<file path="src/rtl/mem_port_arbiter_pkg.sv">
// Shared encodings for the memory-port arbiter and its round-robin helper.
package mem_port_arbiter_pkg;

  typedef enum logic [1:0] {
    ST_IDLE   = 2'd0,
    ST_ACCESS = 2'd1,
    ST_RESP   = 2'd2
  } state_e;

  typedef enum logic {
    PORT_I = 1'b0,
    PORT_D = 1'b1
  } port_e;

  localparam logic [1:0] GNT_NONE = 2'b00;
  localparam logic [1:0] GNT_I    = 2'b01;
  localparam logic [1:0] GNT_D    = 2'b10;

  localparam int MEM_LAT_MAX = 7;

endpackage

</file>
<file path="src/rtl/mem_port_arbiter_rr_arbiter2.sv">
// Two-way round-robin decision with a last-grant register; on a tie the port
// that did not win last time is chosen.
module rr_arbiter2
  import mem_port_arbiter_pkg::*;
(
  input  logic  clk,
  input  logic  rst_n,
  input  logic  req_i,
  input  logic  req_d,
  input  logic  update_en,
  output logic  any_req,
  output port_e winner
);

  port_e last_grant_q, last_grant_d;

  always_comb begin
    any_req = req_i | req_d;
    if (req_i && req_d) begin
      winner = (last_grant_q == PORT_D) ? PORT_I : PORT_D;
    end else if (req_d) begin
      winner = PORT_D;
    end else begin
      winner = PORT_I;
    end
    last_grant_d = update_en ? winner : last_grant_q;
  end

  // Starts as DATA so the first tie after reset goes to the instruction side.
  always_ff @(posedge clk or negedge rst_n) begin
    if (!rst_n) begin
      last_grant_q <= PORT_D;
    end else begin
      last_grant_q <= last_grant_d;
    end
  end

endmodule

</file>
<file path="src/rtl/mem_port_arbiter.sv">
// Shares one synchronous memory port between the I-cache refill and D-cache
// paths: round-robin grant, fixed-latency access, one-cycle ready pulse.
module mem_port_arbiter
  import mem_port_arbiter_pkg::*;
#(
  parameter int ADDR_W  = 8,
  parameter int DATA_W  = 32,
  parameter int MEM_LAT = 1
) (
  input  logic              iCLK,
  input  logic              iRST_n,
  input  logic              i_req,
  input  logic [ADDR_W-1:0] i_addr,
  output logic [DATA_W-1:0] i_data,
  output logic              i_ready,
  input  logic              d_req,
  input  logic              d_we,
  input  logic [ADDR_W-1:0] d_addr,
  input  logic [DATA_W-1:0] d_wdata,
  output logic [DATA_W-1:0] d_rdata,
  output logic              d_ready,
  output logic [ADDR_W-1:0] mem_addr,
  output logic              mem_we,
  output logic [DATA_W-1:0] mem_wdata,
  input  logic [DATA_W-1:0] mem_rdata,
  output logic [1:0]        grant
);

  localparam logic [2:0] LAT_CNT = 3'(MEM_LAT);
  localparam bit LAT_OK = (MEM_LAT >= 1) && (MEM_LAT <= MEM_LAT_MAX);

  state_e            state_q, state_d;
  logic [1:0]        grant_q, grant_d;
  logic [ADDR_W-1:0] mem_addr_q, mem_addr_d;
  logic              mem_we_q, mem_we_d;
  logic [DATA_W-1:0] mem_wdata_q, mem_wdata_d;
  logic [DATA_W-1:0] i_data_q, i_data_d;
  logic [DATA_W-1:0] d_data_q, d_data_d;
  logic              i_ready_q, i_ready_d;
  logic              d_ready_q, d_ready_d;
  logic [2:0]        cnt_q, cnt_d;
  logic              txn_we_q, txn_we_d;

  logic  arb_update;
  logic  any_req;
  port_e winner;

  rr_arbiter2 u_rr (
    .clk       (iCLK),
    .rst_n     (iRST_n),
    .req_i     (i_req),
    .req_d     (d_req),
    .update_en (arb_update),
    .any_req   (any_req),
    .winner    (winner)
  );

  always_comb begin
    state_d     = state_q;
    grant_d     = grant_q;
    mem_addr_d  = mem_addr_q;
    mem_we_d    = 1'b0;
    mem_wdata_d = mem_wdata_q;
    i_data_d    = i_data_q;
    d_data_d    = d_data_q;
    i_ready_d   = 1'b0;
    d_ready_d   = 1'b0;
    cnt_d       = cnt_q;
    txn_we_d    = txn_we_q;
    arb_update  = 1'b0;
    unique case (state_q)
      ST_IDLE: begin
        grant_d = GNT_NONE;
        if (any_req) begin
          arb_update = 1'b1;
          cnt_d      = 3'd1;
          state_d    = ST_ACCESS;
          if (winner == PORT_D) begin
            grant_d     = GNT_D;
            mem_addr_d  = d_addr;
            mem_we_d    = d_we;
            mem_wdata_d = d_wdata;
            txn_we_d    = d_we;
          end else begin
            grant_d     = GNT_I;
            mem_addr_d  = i_addr;
            mem_wdata_d = '0;
            txn_we_d    = 1'b0;
          end
        end
      end
      ST_ACCESS: begin
        cnt_d = cnt_q + 3'd1;
        // Capture and raise ready together so both appear in the RESP cycle.
        if (cnt_q == LAT_CNT) begin
          state_d = ST_RESP;
          if (grant_q == GNT_I) begin
            i_data_d  = mem_rdata;
            i_ready_d = 1'b1;
          end else begin
            if (!txn_we_q) d_data_d = mem_rdata;
            d_ready_d = 1'b1;
          end
        end
      end
      ST_RESP: begin
        state_d     = ST_IDLE;
        grant_d     = GNT_NONE;
        mem_addr_d  = '0;
        mem_wdata_d = '0;
        cnt_d       = 3'd0;
        txn_we_d    = 1'b0;
      end
      default: begin
        state_d = ST_IDLE;
        grant_d = GNT_NONE;
      end
    endcase
  end

  always_ff @(posedge iCLK or negedge iRST_n) begin
    if (!iRST_n) begin
      state_q     <= ST_IDLE;
      grant_q     <= GNT_NONE;
      mem_addr_q  <= '0;
      mem_we_q    <= 1'b0;
      mem_wdata_q <= '0;
      i_data_q    <= '0;
      d_data_q    <= '0;
      i_ready_q   <= 1'b0;
      d_ready_q   <= 1'b0;
      cnt_q       <= 3'd0;
      txn_we_q    <= 1'b0;
    end else begin
      state_q     <= state_d;
      grant_q     <= grant_d;
      mem_addr_q  <= mem_addr_d;
      mem_we_q    <= mem_we_d;
      mem_wdata_q <= mem_wdata_d;
      i_data_q    <= i_data_d;
      d_data_q    <= d_data_d;
      i_ready_q   <= i_ready_d;
      d_ready_q   <= d_ready_d;
      cnt_q       <= cnt_d;
      txn_we_q    <= txn_we_d;
    end
  end

  assign grant     = grant_q;
  assign mem_addr  = mem_addr_q;
  assign mem_we    = mem_we_q;
  assign mem_wdata = mem_wdata_q;
  assign i_data    = i_data_q;
  assign d_rdata   = d_data_q;
  assign i_ready   = i_ready_q;
  assign d_ready   = d_ready_q;

  a_mem_lat_range : assert property (@(posedge iCLK) LAT_OK)
    else $error("mem_port_arbiter: MEM_LAT=%0d outside 1..%0d", MEM_LAT, MEM_LAT_MAX);

endmodule

</file>
<file path="config.mk">
export PLATFORM = ihp-sg13g2
export DESIGN_NAME = mem_port_arbiter
export DESIGN_NICKNAME = d
export VERILOG_FILES = /design/src/rtl/mem_port_arbiter_pkg.sv /design/src/rtl/mem_port_arbiter_rr_arbiter2.sv /design/src/rtl/mem_port_arbiter.sv
export SDC_FILE = /design/constraint.sdc
export NUM_CORES = 1
export LEC_CHECK = 0
export ABC_CLOCK_PERIOD_IN_PS = 1100
export BUFFER_PORTS_ARGS = -buffer_cell sg13g2_buf_4
export CORE_UTILIZATION = 45
export CTS_CLUSTER_SIZE = 4
export DETAILED_ROUTE_END_ITERATION = 12
export GPL_TIMING_DRIVEN = 1
export PLACE_DENSITY = 0.83
export SETUP_SLACK_MARGIN = 0.2
export SLEW_MARGIN = 40
export SYNTH_ARGS = -nofsm -noshare
export SYNTH_HDL_FRONTEND = slang
export SYNTH_HIERARCHICAL = 1
export SYNTH_SLANG_ARGS = --single-unit
</file>
<file path="constraint.sdc">
create_clock -name iCLK -period 1.1 [get_ports iCLK]
set_input_delay 0.055 -clock iCLK [delete_from_list [all_inputs] [get_ports iCLK]]
set_output_delay 0.055 -clock iCLK [all_outputs]
set_load 0.02 [all_outputs]
</file>
==> impl_metrics.yaml, run 1 <==
outcome:
  outcome: "finished with violations"
  failed_checks: "fanout limit"
die:
  initial_core_util_pct: 45.9
  die_outline_area_sq_um: 30000
  fp-row-count: 36
  fp.dieW_um: 173
  well_tap_count: 0
  i_o_pin_count: 194
  placeable_area_sq_um: 18700
  die_height_um: 173
sta:
  fanout_violations: 1
  fin_setup_tns_ps: 0
  setup_viol: 0
  report.final.slew_viol_count: 0
  fin_skew_ps: 18.0
  hold_viol_final: 0
  max_slew_margin_pct: 90.0
  worst-slew-pin-transition_ps: 251
  holdWs_ps: 197
  fin_crit_sh_pct: 92.1
  fmax_ghz: 0.987
  final_critical_path_time_including_i_o_delays_and_setup_ps: 1010
  unrepaired_setup_endpoints_after_global_routing: "yes"
synthesis:
  synth_top_area_share_pct: 66.1
  syn-mean-instance-area_sq_um: 22.5
  syn-cell-area_sq_um: 8600
  ys_types: 23
  ys_warn_count: 4
  synthCells: 382
  postSynthNetCount: 467
  synth_top_cells_by_area: "sg13g2_dfrbpq_1, sg13g2_mux2_1, sg13g2_o21ai_1, sg13g2_inv_1, sg13g2_buf_1"
  synth-seq-area-share_pct: 66.1
  flip_flop_and_latch_count_after_synthesis: 116
  synth_largest_area_cell: "sg13g2_dfrbpq_1"
finish:
  layout.cells.most_common: "sg13g2_buf_4"
  sequential_cell_area_sq_um: 5690
  insertedDiodeCount: 0
  layout.nets: 867
  fillers: 597
  post_route_cells_drive_above_1_share_pct: 41.7
  most-common-layout-cells: "sg13g2_buf_4, sg13g2_dfrbpq_1, sg13g2_o21ai_1"
  layout.cell_area.non_filler_sq_um: 15000
  post-route-util_pct: 80.2
  multiInputGateArea_sq_um: 2550
  flow.area_growth_from_synthesis_pct: 74.9
global_routing:
  first_global_vias: 4701
  initial_antenna_violation_count: 0
  grt_use_total_pct: 11.4
  grt_start_max_net_pins: 17
  wire_length_of_the_first_global_routing_pass_um: 38200
  globalRoute.totalOverflow: 0
place:
  place.detailed.hpwl_um: 16100
  place_area_sq_um: 11700
  gp_congestion: 0.591
  place.port_buffers: 193
setup_path:
  delay_of_the_slowest_cell_on_the_worst_path_ps: 180
  critical_path_buf_inv_count: 2
  number_of_cells_on_the_critical_path: 6
  setup.worst_path.start_class: "register"
  critical_path_arrival_ps: 1290
  regToRegStartpoint: "u_rr/last_grant_q"
  setup_crit_start: "u_rr/last_grant_q"
  worst_path_max_delay_cell: "sg13g2_dfrbpq_1"
  crit_path_max_fanout: 7
  setup.worst_path.class: "register to register"
  critical_path_required_ps: 1370
  endpoint_kind: "register"
  timing.critical_path.cells: "nand2b_1, and2_2, nand3_1, buf_8, buf_16, o21ai_1"
  critical-path-top-delay-family: "simple AND/OR/NAND/NOR gates"
  worstRegToRegCells: 6
flow_run:
  maxCapViolations: 0
pwr:
  power.clock.fraction_pct: 17.4
  power_density_nw_per_um2: 1360
  p_leak_nw: 427
  sequentialPowerShare_pct: 46.3
  cellInternalPower_w: 0.0149
  power.share.combinational_pct: 36.4
  switchingPower_w: 0.00558
  power_switching_share_pct: 27.3
  ir_drop_mv: 12.2
routing:
  dr_total_vias: 4568
  totalWireLength_um: 26900
  drcViolationCount: 0
  route.detailed.wl_per_inst_um: 34.0
  drt-pass1-iter-count: 4
  drtAntennaViolNets: 0
  drt-vias-per-instance: 5.77
  drt-initial-drc-count: 232
hold_path:
  worst_hold_path.num_cells: 4
  hold_class: "input pin to register"
  hold_path_startpoint: "d_wdata[7]"
clock_tree:
  clock_tree_from_tritoncts: "done"
  cts_root_buffer: "sg13g2_buf_4"
  clk_latency_ps: 430
  cts-buffers-inserted: 49
  clock_tree.buffer_depth: 3
  cts.sink_count: 116
  h-tree-depth: 5
  cts.clk_slew.worst_paths_ps: 30
-- cell type report --
type	instances	area share (%)
Clock buffer	49	5.70
Clock inverter	12	0.434
Inverter	37	1.34
Multi-Input combinational cell	205	17.0
Sequential cell	116	37.9
Timing Repair Buffer	373	37.7
-- worst reg2reg max path, stage by stage, from the launching register on --
cell	delay, ps
sg13g2_dfrbpq_1	180
sg13g2_nand2b_1	80
sg13g2_and2_2	120
sg13g2_nand3_1	140
sg13g2_buf_8	150
sg13g2_buf_16	90
sg13g2_o21ai_1	110
-- final timing paths --
path	endpoint	slack (ps)
min reg2reg	grant[0]	290
max	mem_wdata[12]	90
min in group asynchronous	mem_we	340
max reg2reg	mem_wdata[12]	90
min	mem_wdata[7]	200
max in group asynchronous	d_rdata[11]	270
-- cell families (layout without fill, tap and decap cells) --
group / Yosys count / in the layout / share of synthesized area (%)
AND/OR/NAND/NOR: 43 / 43 / 4.73
buffers and inverters: 61 / 471 / 5.19
flip-flops: 116 / 116 / 66.1
AO/OA/AOI/OAI: 98 / 98 / 10.4
multiplexers: 64 / 64 / 13.6
-- metrics by stage --
stage / instances / power, W / setup slack, ps
after global routing: 792 / 0.0212 / 36.0
after CTS: 778 / 0.0196 / 106
after detailed placement: 615 / 0.0154 / 2.53
after floorplan: 382 / 0.0122 / -10.6
final: 792 / 0.0204 / 86.4
after global placement: 614 / 0.0152 / 40.1
-- power by group through the flow --
| stage | registers, W | clock network [W] | logic [W] |
|---|---|---|---|
| after global placement | 0.00937 | 0 | 0.00587 |
| after detailed placement | 0.00940 | 0 | 0.00601 |
| after global routing | 0.00961 | 0.00379 | 0.00782 |
| after CTS | 0.00937 | 0.00349 | 0.00674 |
| after floorplan | 0.0102 | 0 | 0.00202 |
| final | 0.00946 | 0.00355 | 0.00744 |
-- timing repair --
| item | 4_1_cts | 5_1_grt |
|---|---|---|
| endpoints found under the hold margin | 110 | 0 |
| hold buffers | 84 | 0 |
| pin swaps | 6 | 6 |
| setup endpoints to repair | 106 | 109 |
| setup buffers | 18 | 14 |
| resized for setup | 66 | 50 |
-- sequential cells by signal, summed over array words and instances, names as in the netlist --
| signal | flops |
|---|---|
| cnt_q | 3 |
| mem_addr | 8 |
| mem_wdata | 32 |
| txn_we_q | 1 |
| d_rdata | 32 |
| mem_we | 1 |
| grant | 2 |
| i_data | 32 |
| i_ready | 1 |
| d_ready | 1 |
| state_q | 2 |
| u_rr/last_grant_q | 1 |
-- metal layers --
layer,global-route usage [%],routed length (um)
Metal2,29.2,14200
Metal3,16.9,11300
Metal5,0,45
Metal4,1.23,1380
-- synth_stat cells --
cell and n:
sg13g2_nand2b_2 3, sg13g2_dfrbpq_1 116, sg13g2_nand2_1 3, sg13g2_or2_1 1, sg13g2_or3_1 1, sg13g2_nand3_1 2
sg13g2_a22oi_1 4, sg13g2_nor4_2 1, sg13g2_nor2_1 9, sg13g2_mux2_1 61, sg13g2_nor3_1 3, sg13g2_buf_8 4
sg13g2_nor2b_1 12, sg13g2_buf_1 17, sg13g2_buf_2 3, sg13g2_inv_1 37, sg13g2_nand2b_1 2, sg13g2_mux2_2 3
sg13g2_and2_1 4, sg13g2_a21oi_1 9, sg13g2_o21ai_1 85, sg13g2_nand3b_1 1, sg13g2_nand4_1 1
(Power assumes the default switching activity.)
==> inputs of run 2 (changes only) <==
--- a/config.mk
+++ b/config.mk
@@ -8,9 +8,9 @@
 export ABC_CLOCK_PERIOD_IN_PS = 1100
 export BUFFER_PORTS_ARGS = -buffer_cell sg13g2_buf_4
 export CORE_UTILIZATION = 45
-export CTS_CLUSTER_SIZE = 4
+export CTS_CLUSTER_SIZE = 8
 export DETAILED_ROUTE_END_ITERATION = 12
-export GPL_TIMING_DRIVEN = 1
+export GPL_TIMING_DRIVEN = 0
 export PLACE_DENSITY = 0.83
 export SETUP_SLACK_MARGIN = 0.2
 export SLEW_MARGIN = 40
@@ -18,3 +18,4 @@
 export SYNTH_HDL_FRONTEND = slang
 export SYNTH_HIERARCHICAL = 1
 export SYNTH_SLANG_ARGS = --single-unit
+export TNS_END_PERCENT = 50
==> run 2 against run 1 <==
Against the previous run: the run ends with fanout limit, setup timing unresolved; die area did not move; flip-flop and latch count stayed put; wire length up 2.6%; via count increased by 3.6%; critical endpoint is now u_rr/last_grant_q; largest power group unchanged; highest routed layer is now Metal4.
==> impl_metrics.yaml, run 2 (synthesis results as in run 1) <==
global_routing:
  initial_antenna_violation_count: 0
  wire_length_of_the_first_global_routing_pass_um: 39200
  first_global_vias: 4900
  grt_use_total_pct: 11.7
  globalRoute.totalOverflow: 0
  grt_start_max_net_pins: 17
flow_run:
  maxCapViolations: 0
setup_path:
  crit_path_max_fanout: 2
  setup.worst_path.class: "register to register"
  worst_path_max_delay_cell: "sg13g2_dfrbpq_1"
  timing.critical_path.cells: "nand2b_1, buf_1, buf_1, buf_1, buf_1, buf_1, buf_1, buf_1, buf_1, buf_2, buf_2, buf_2, a21oi_2"
  endpoint_kind: "register"
  r2r_end: "u_rr/last_grant_q"
  delay_of_the_slowest_cell_on_the_worst_path_ps: 180
  regToRegStartpoint: "u_rr/last_grant_q"
  critical_path_buf_inv_count: 11
  most_common_cell_on_crit_path: "sg13g2_buf_1"
  critical_path_arrival_ps: 1500
  r2r_setup_slack_ps: -100
  worstRegToRegCells: 13
  critical_path_required_ps: 1400
  critical-path-top-delay-family: "buffers and inverters"
  setup.worst_path.start_class: "register"
  number_of_cells_on_the_critical_path: 13
clock_tree:
  clock_tree.buffer_depth: 3
  cts-buffers-inserted: 49
  clock_tree_from_tritoncts: "done"
  h-tree-depth: 5
  clk_latency_ps: 420
  cts.sink_count: 116
  cts_root_buffer: "sg13g2_buf_4"
  cts.clk_slew.worst_paths_ps: 40
hold_path:
  hold_class: "input pin to register"
  worst_hold_path.endpoint: "grant[0]"
  hold_path_startpoint: "d_req"
  worst_hold_path.num_cells: 4
die:
  fp-row-count: 36
  initial_core_util_pct: 45.9
  die_height_um: 173
  i_o_pin_count: 194
  fp.dieW_um: 173
  die_outline_area_sq_um: 30000
  well_tap_count: 0
  placeable_area_sq_um: 18700
sta:
  fin_skew_ps: 9.73
  final_critical_path_time_including_i_o_delays_and_setup_ps: 1200
  fmax_ghz: 0.831
  setup_viol: 8
  report.final.slew_viol_count: 0
  fanout_violations: 1
  fin_crit_sh_pct: 109
  unrepaired_setup_endpoints_after_global_routing: "yes"
  worst-slew-pin-transition_ps: 256
  fin_ws_ps: -103
  hold_viol_final: 0
  max_slew_margin_pct: 89.8
outcome:
  outcome: "finished with violations"
  failed_checks: "fanout limit, setup timing"
place:
  place.detailed.hpwl_um: 17100
  dp_slack_ps: -476
  gp_congestion: 0.603
  place.port_buffers: 193
  place_area_sq_um: 11700
pwr:
  power_density_nw_per_um2: 1350
  p_leak_nw: 417
  power.share.combinational_pct: 37.5
  power.clock.fraction_pct: 17.2
  sequentialPowerShare_pct: 45.3
  power_switching_share_pct: 27.3
  ir_drop_mv: 10.3
  cellInternalPower_w: 0.0150
  switchingPower_w: 0.00566
routing:
  metal2Wirelength_um: 14600
  totalWireLength_um: 27600
  drt-pass1-iter-count: 5
  wl_metal4_um: 1420
  drt-initial-drc-count: 378
  metal3RoutedLength_um: 11600
  dr_total_vias: 4732
  drtAntennaViolNets: 0
  route.top_layer_used: "Metal4"
  drcViolationCount: 0
  drt-vias-per-instance: 5.87
  route.detailed.wl_per_inst_um: 34.3
finish:
  most-common-layout-cells: "sg13g2_buf_4, sg13g2_dfrbpq_1, sg13g2_o21ai_1"
  flow.area_growth_from_synthesis_pct: 78.0
  layout.cells.most_common: "sg13g2_buf_4"
  layout.cell_area.non_filler_sq_um: 15300
  insertedDiodeCount: 0
  layout.nets: 881
  post_route_cells_drive_above_1_share_pct: 40.1
  post-route-util_pct: 81.6
run 2: cell type report:
cell class                 instances  area, sq um
inverter                          37          201
clock inverter                    12         65.3
fill                             587         3440
sequential                       116         5690
multi-input combinational        205         2510
timing repair buffer             363         5470
clock buffer                      49          856
buffer                            24          512
run 2: layer usage:
metal,vias up,global-route usage (%)
Metal2,2298,30.8
Metal5,-,0
Metal4,0,0.554
Metal3,179,17.2
Metal1,2255,-
run 2: how the worst max path moves through the flow:
stage,startpoint,to,slack [ps]
after global placement,state_q[0],i_data[2],-170
after floorplan,cnt_q[2],i_data[0],-10
after CTS,u_rr/last_grant_q,mem_wdata[19],20
after detailed placement,cnt_q[2],i_data[6],-480
final,u_rr/last_grant_q,u_rr/last_grant_q,-100
after global routing,u_rr/last_grant_q,u_rr/last_grant_q,-180
run 2: power by group through the flow:
stage | registers [W] | logic, W | clock network [W]
finish | 0.00939 | 0.00776 | 0.00356
global route | 0.00953 | 0.00811 | 0.00383
CTS | 0.00931 | 0.00692 | 0.00350
detailed placement | 0.00934 | 0.00616 | 0
global placement | 0.00926 | 0.00590 | 0
floorplan | 0.0102 | 0.00193 | 0
run 2: repair_timing:
item	4_1_cts	5_1_grt
endpoints found under the hold margin	109	0
pin swaps	4	11
gates resized for setup	73	56
setup buffers	30	14
hold buffers	83	0
endpoints found under the setup margin	114	111
gates cloned	0	0
run 2: tightest hold or removal path: stages:
cell	delay (ps)
sg13g2_buf_4	60
sg13g2_or2_1	180
sg13g2_a22oi_1	90
sg13g2_nor2_1	40
run 2: through the flow:
step	total power [W]	hold slack (ps)	TNS, ps	std cells
finish	0.0207	43.0	-264	806
global route	0.0215	24.4	-2360	806
CTS	0.0197	30.8	0	791
detailed placement	0.0155	231	-23490	617
global placement	0.0152	229	-4890	575
floorplan	0.0121	152	-286	382
==> inputs of run 3 (changes only) <==
--- a/config.mk
+++ b/config.mk
@@ -12,6 +12,7 @@
 export DETAILED_ROUTE_END_ITERATION = 12
 export GPL_TIMING_DRIVEN = 0
 export PLACE_DENSITY = 0.83
+export REMOVE_ABC_BUFFERS = 1
 export SETUP_SLACK_MARGIN = 0.2
 export SLEW_MARGIN = 40
 export SYNTH_ARGS = -nofsm -noshare
==> run 3 against run 2 <==
Against the previous run: the flow still finishes with violations (fanout limit, setup timing); sequential power down 0.4%; register-to-register slack about the same; wire length down 4.7%; largest cell class is now registers; highest routed layer unchanged.
==> impl_metrics.yaml, run 3 (synthesis results as in run 1) <==
outcome:
  outcome: "finished with violations"
  failed_checks: "fanout limit, setup timing"
place:
  place.port_buffers: 193
  dp_slack_ps: -623
  place.detailed.hpwl_um: 16800
  gp_congestion: 0.600
  post-place-cells: 611
  place_area_sq_um: 11600
setup_path:
  worstRegToRegCells: 8
  delay_of_the_slowest_cell_on_the_worst_path_ps: 190
  critical_path_required_ps: 1390
  endpoint_kind: "register"
  regToRegStartpoint: "state_q[0]"
  r2r_setup_slack_ps: -120
  endpoint: "d_rdata[26]"
  timing.critical_path.cells: "buf_8, buf_16, buf_16, nor2b_2, nand4_1, buf_8, buf_16, mux2_1"
  r2r_end: "d_rdata[26]"
  critical_path_arrival_ps: 1510
  crit_path_max_fanout: 6
  setup.worst_path.start_class: "register"
  setup_crit_start: "state_q[0]"
  most_common_cell_on_crit_path: "sg13g2_buf_16"
  setup.worst_path.class: "register to register"
  worst_path_max_delay_cell: "sg13g2_dfrbpq_1"
die:
  fp.dieW_um: 173
  well_tap_count: 0
  fp-row-count: 36
  placeable_area_sq_um: 18700
  initial_core_util_pct: 45.9
  i_o_pin_count: 194
  die_height_um: 173
  die_outline_area_sq_um: 30000
sta:
  fin_ws_ps: -117
  report.final.slew_viol_count: 0
  unrepaired_setup_endpoints_after_global_routing: "yes"
  fmax_ghz: 0.822
  worst-slew-pin-transition_ps: 243
  fin_skew_ps: 12.0
  fin_crit_sh_pct: 111
  setup_viol: 75
  final_critical_path_time_including_i_o_delays_and_setup_ps: 1220
  max_slew_margin_pct: 90.3
  fanout_violations: 1
  hold_viol_final: 0
global_routing:
  wire_length_of_the_first_global_routing_pass_um: 39400
  grt_use_total_pct: 11.7
  grt_start_max_net_pins: 17
  globalRoute.totalOverflow: 0
  first_global_vias: 4896
  initial_antenna_violation_count: 0
flow_run:
  maxCapViolations: 0
finish:
  layout.nets: 849
  flow.area_growth_from_synthesis_pct: 71.8
  layout.cells.most_common: "sg13g2_buf_4"
  insertedDiodeCount: 0
  layout.cell_area.non_filler_sq_um: 14800
  fillers: 619
  post_route_cells_drive_above_1_share_pct: 37.7
  most-common-layout-cells: "sg13g2_buf_4, sg13g2_dfrbpq_1, sg13g2_o21ai_1"
  finalNonFillerCells: 774
routing:
  drtAntennaViolNets: 0
  drt-pass1-iter-count: 4
  drt-vias-per-instance: 5.82
  drt-initial-drc-count: 237
  drcViolationCount: 0
  metal2Wirelength_um: 13600
  route.top_layer_used: "Metal4"
  dr_total_vias: 4505
  wl_metal4_um: 1220
  totalWireLength_um: 26400
  route.detailed.wl_per_inst_um: 34.0
  metal3RoutedLength_um: 11500
hold_path:
  hold_class: "input pin to register"
clock_tree:
  h-tree-depth: 5
  cts_root_buffer: "sg13g2_buf_4"
  clock_tree_from_tritoncts: "done"
  cts-buffers-inserted: 49
  cts.sink_count: 116
  clk_latency_ps: 430
  cts.clk_slew.worst_paths_ps: 40
  clock_tree.buffer_depth: 3
pwr:
  p_leak_nw: 437
  power_density_nw_per_um2: 1380
  ir_drop_mv: 10.4
  finalPower_w: 0.0203
==> run 3: cell types whose count changed in the layout (fill, tap and decap cells not counted), sizes merged <==
cell  delta
buf     -32
==> run 3: layout make-up <==
cell class | instances | area, sq um | share of cell area, %
clock buffers | 49 | 856 | 5.80
flip-flops and latches | 116 | 5680 | 38.5
inverters | 37 | 201 | 1.36
multi-input cells | 205 | 2480 | 16.8
repair buffers | 355 | 5480 | 37.1
clock inverters | 12 | 65.3 | 0.442
==> run 3: critical path: cells and delay by family (launching register included) <==
kind                   cells  cell delay, ps
flip-flops                 1             190
buffers and inverters      5             450
AND/OR/NAND/NOR            2             280
multiplexers               1             170
==> run 3: what timing repair did <==
item | CTS | global route
setup endpoints to repair | 116 | 116
hold endpoints to repair | 107 | 0
resized for setup | 84 | 19
pin swaps | 6 | 7
hold buffers | 83 | 0
setup buffers | 16 | 3
==> run 3: worst min-delay path by stage <==
stage | start | end | slack, ps | cells past startpoint
after floorplan | iRST_n | cnt_q[0] | 150 | 0
after CTS | d_req | grant[0] | 5 | 4
after global routing | d_req | grant[0] | 8 | 4
after global placement | d_wdata[30] | mem_wdata[30] | 230 | 3
final | d_req | grant[0] | 10 | 4
after detailed placement | d_wdata[3] | mem_wdata[3] | 230 | 3
==> run 3: power breakdown <==
group | switching, W | internal, W | total, W
clock network | 0.00138 | 0.00219 | 0.00357
logic | 0.00331 | 0.00410 | 0.00741
registers | 0.000855 | 0.00850 | 0.00935
==> run 3: layer usage <==
metal	GRT usage (%)	vias to the layer above
Metal1	-	2179
Metal2	29.5	2173
Metal3	17.6	153
Metal4	1.23	0
Metal5	0	-
==> run 3: through the flow <==
step / utilization (%) / TNS (ps) / hold WS, ps
5_1_grt: 78.8 / -7830 / 7.65
4_1_cts: 77.7 / -3040 / 4.76
2_1_floorplan: - / -119670 / 152
3_5_place_dp: 61.8 / -45780 / 230
6_report: 78.8 / -3930 / 14.2
3_3_place_gp: 59.5 / -209710 / 229
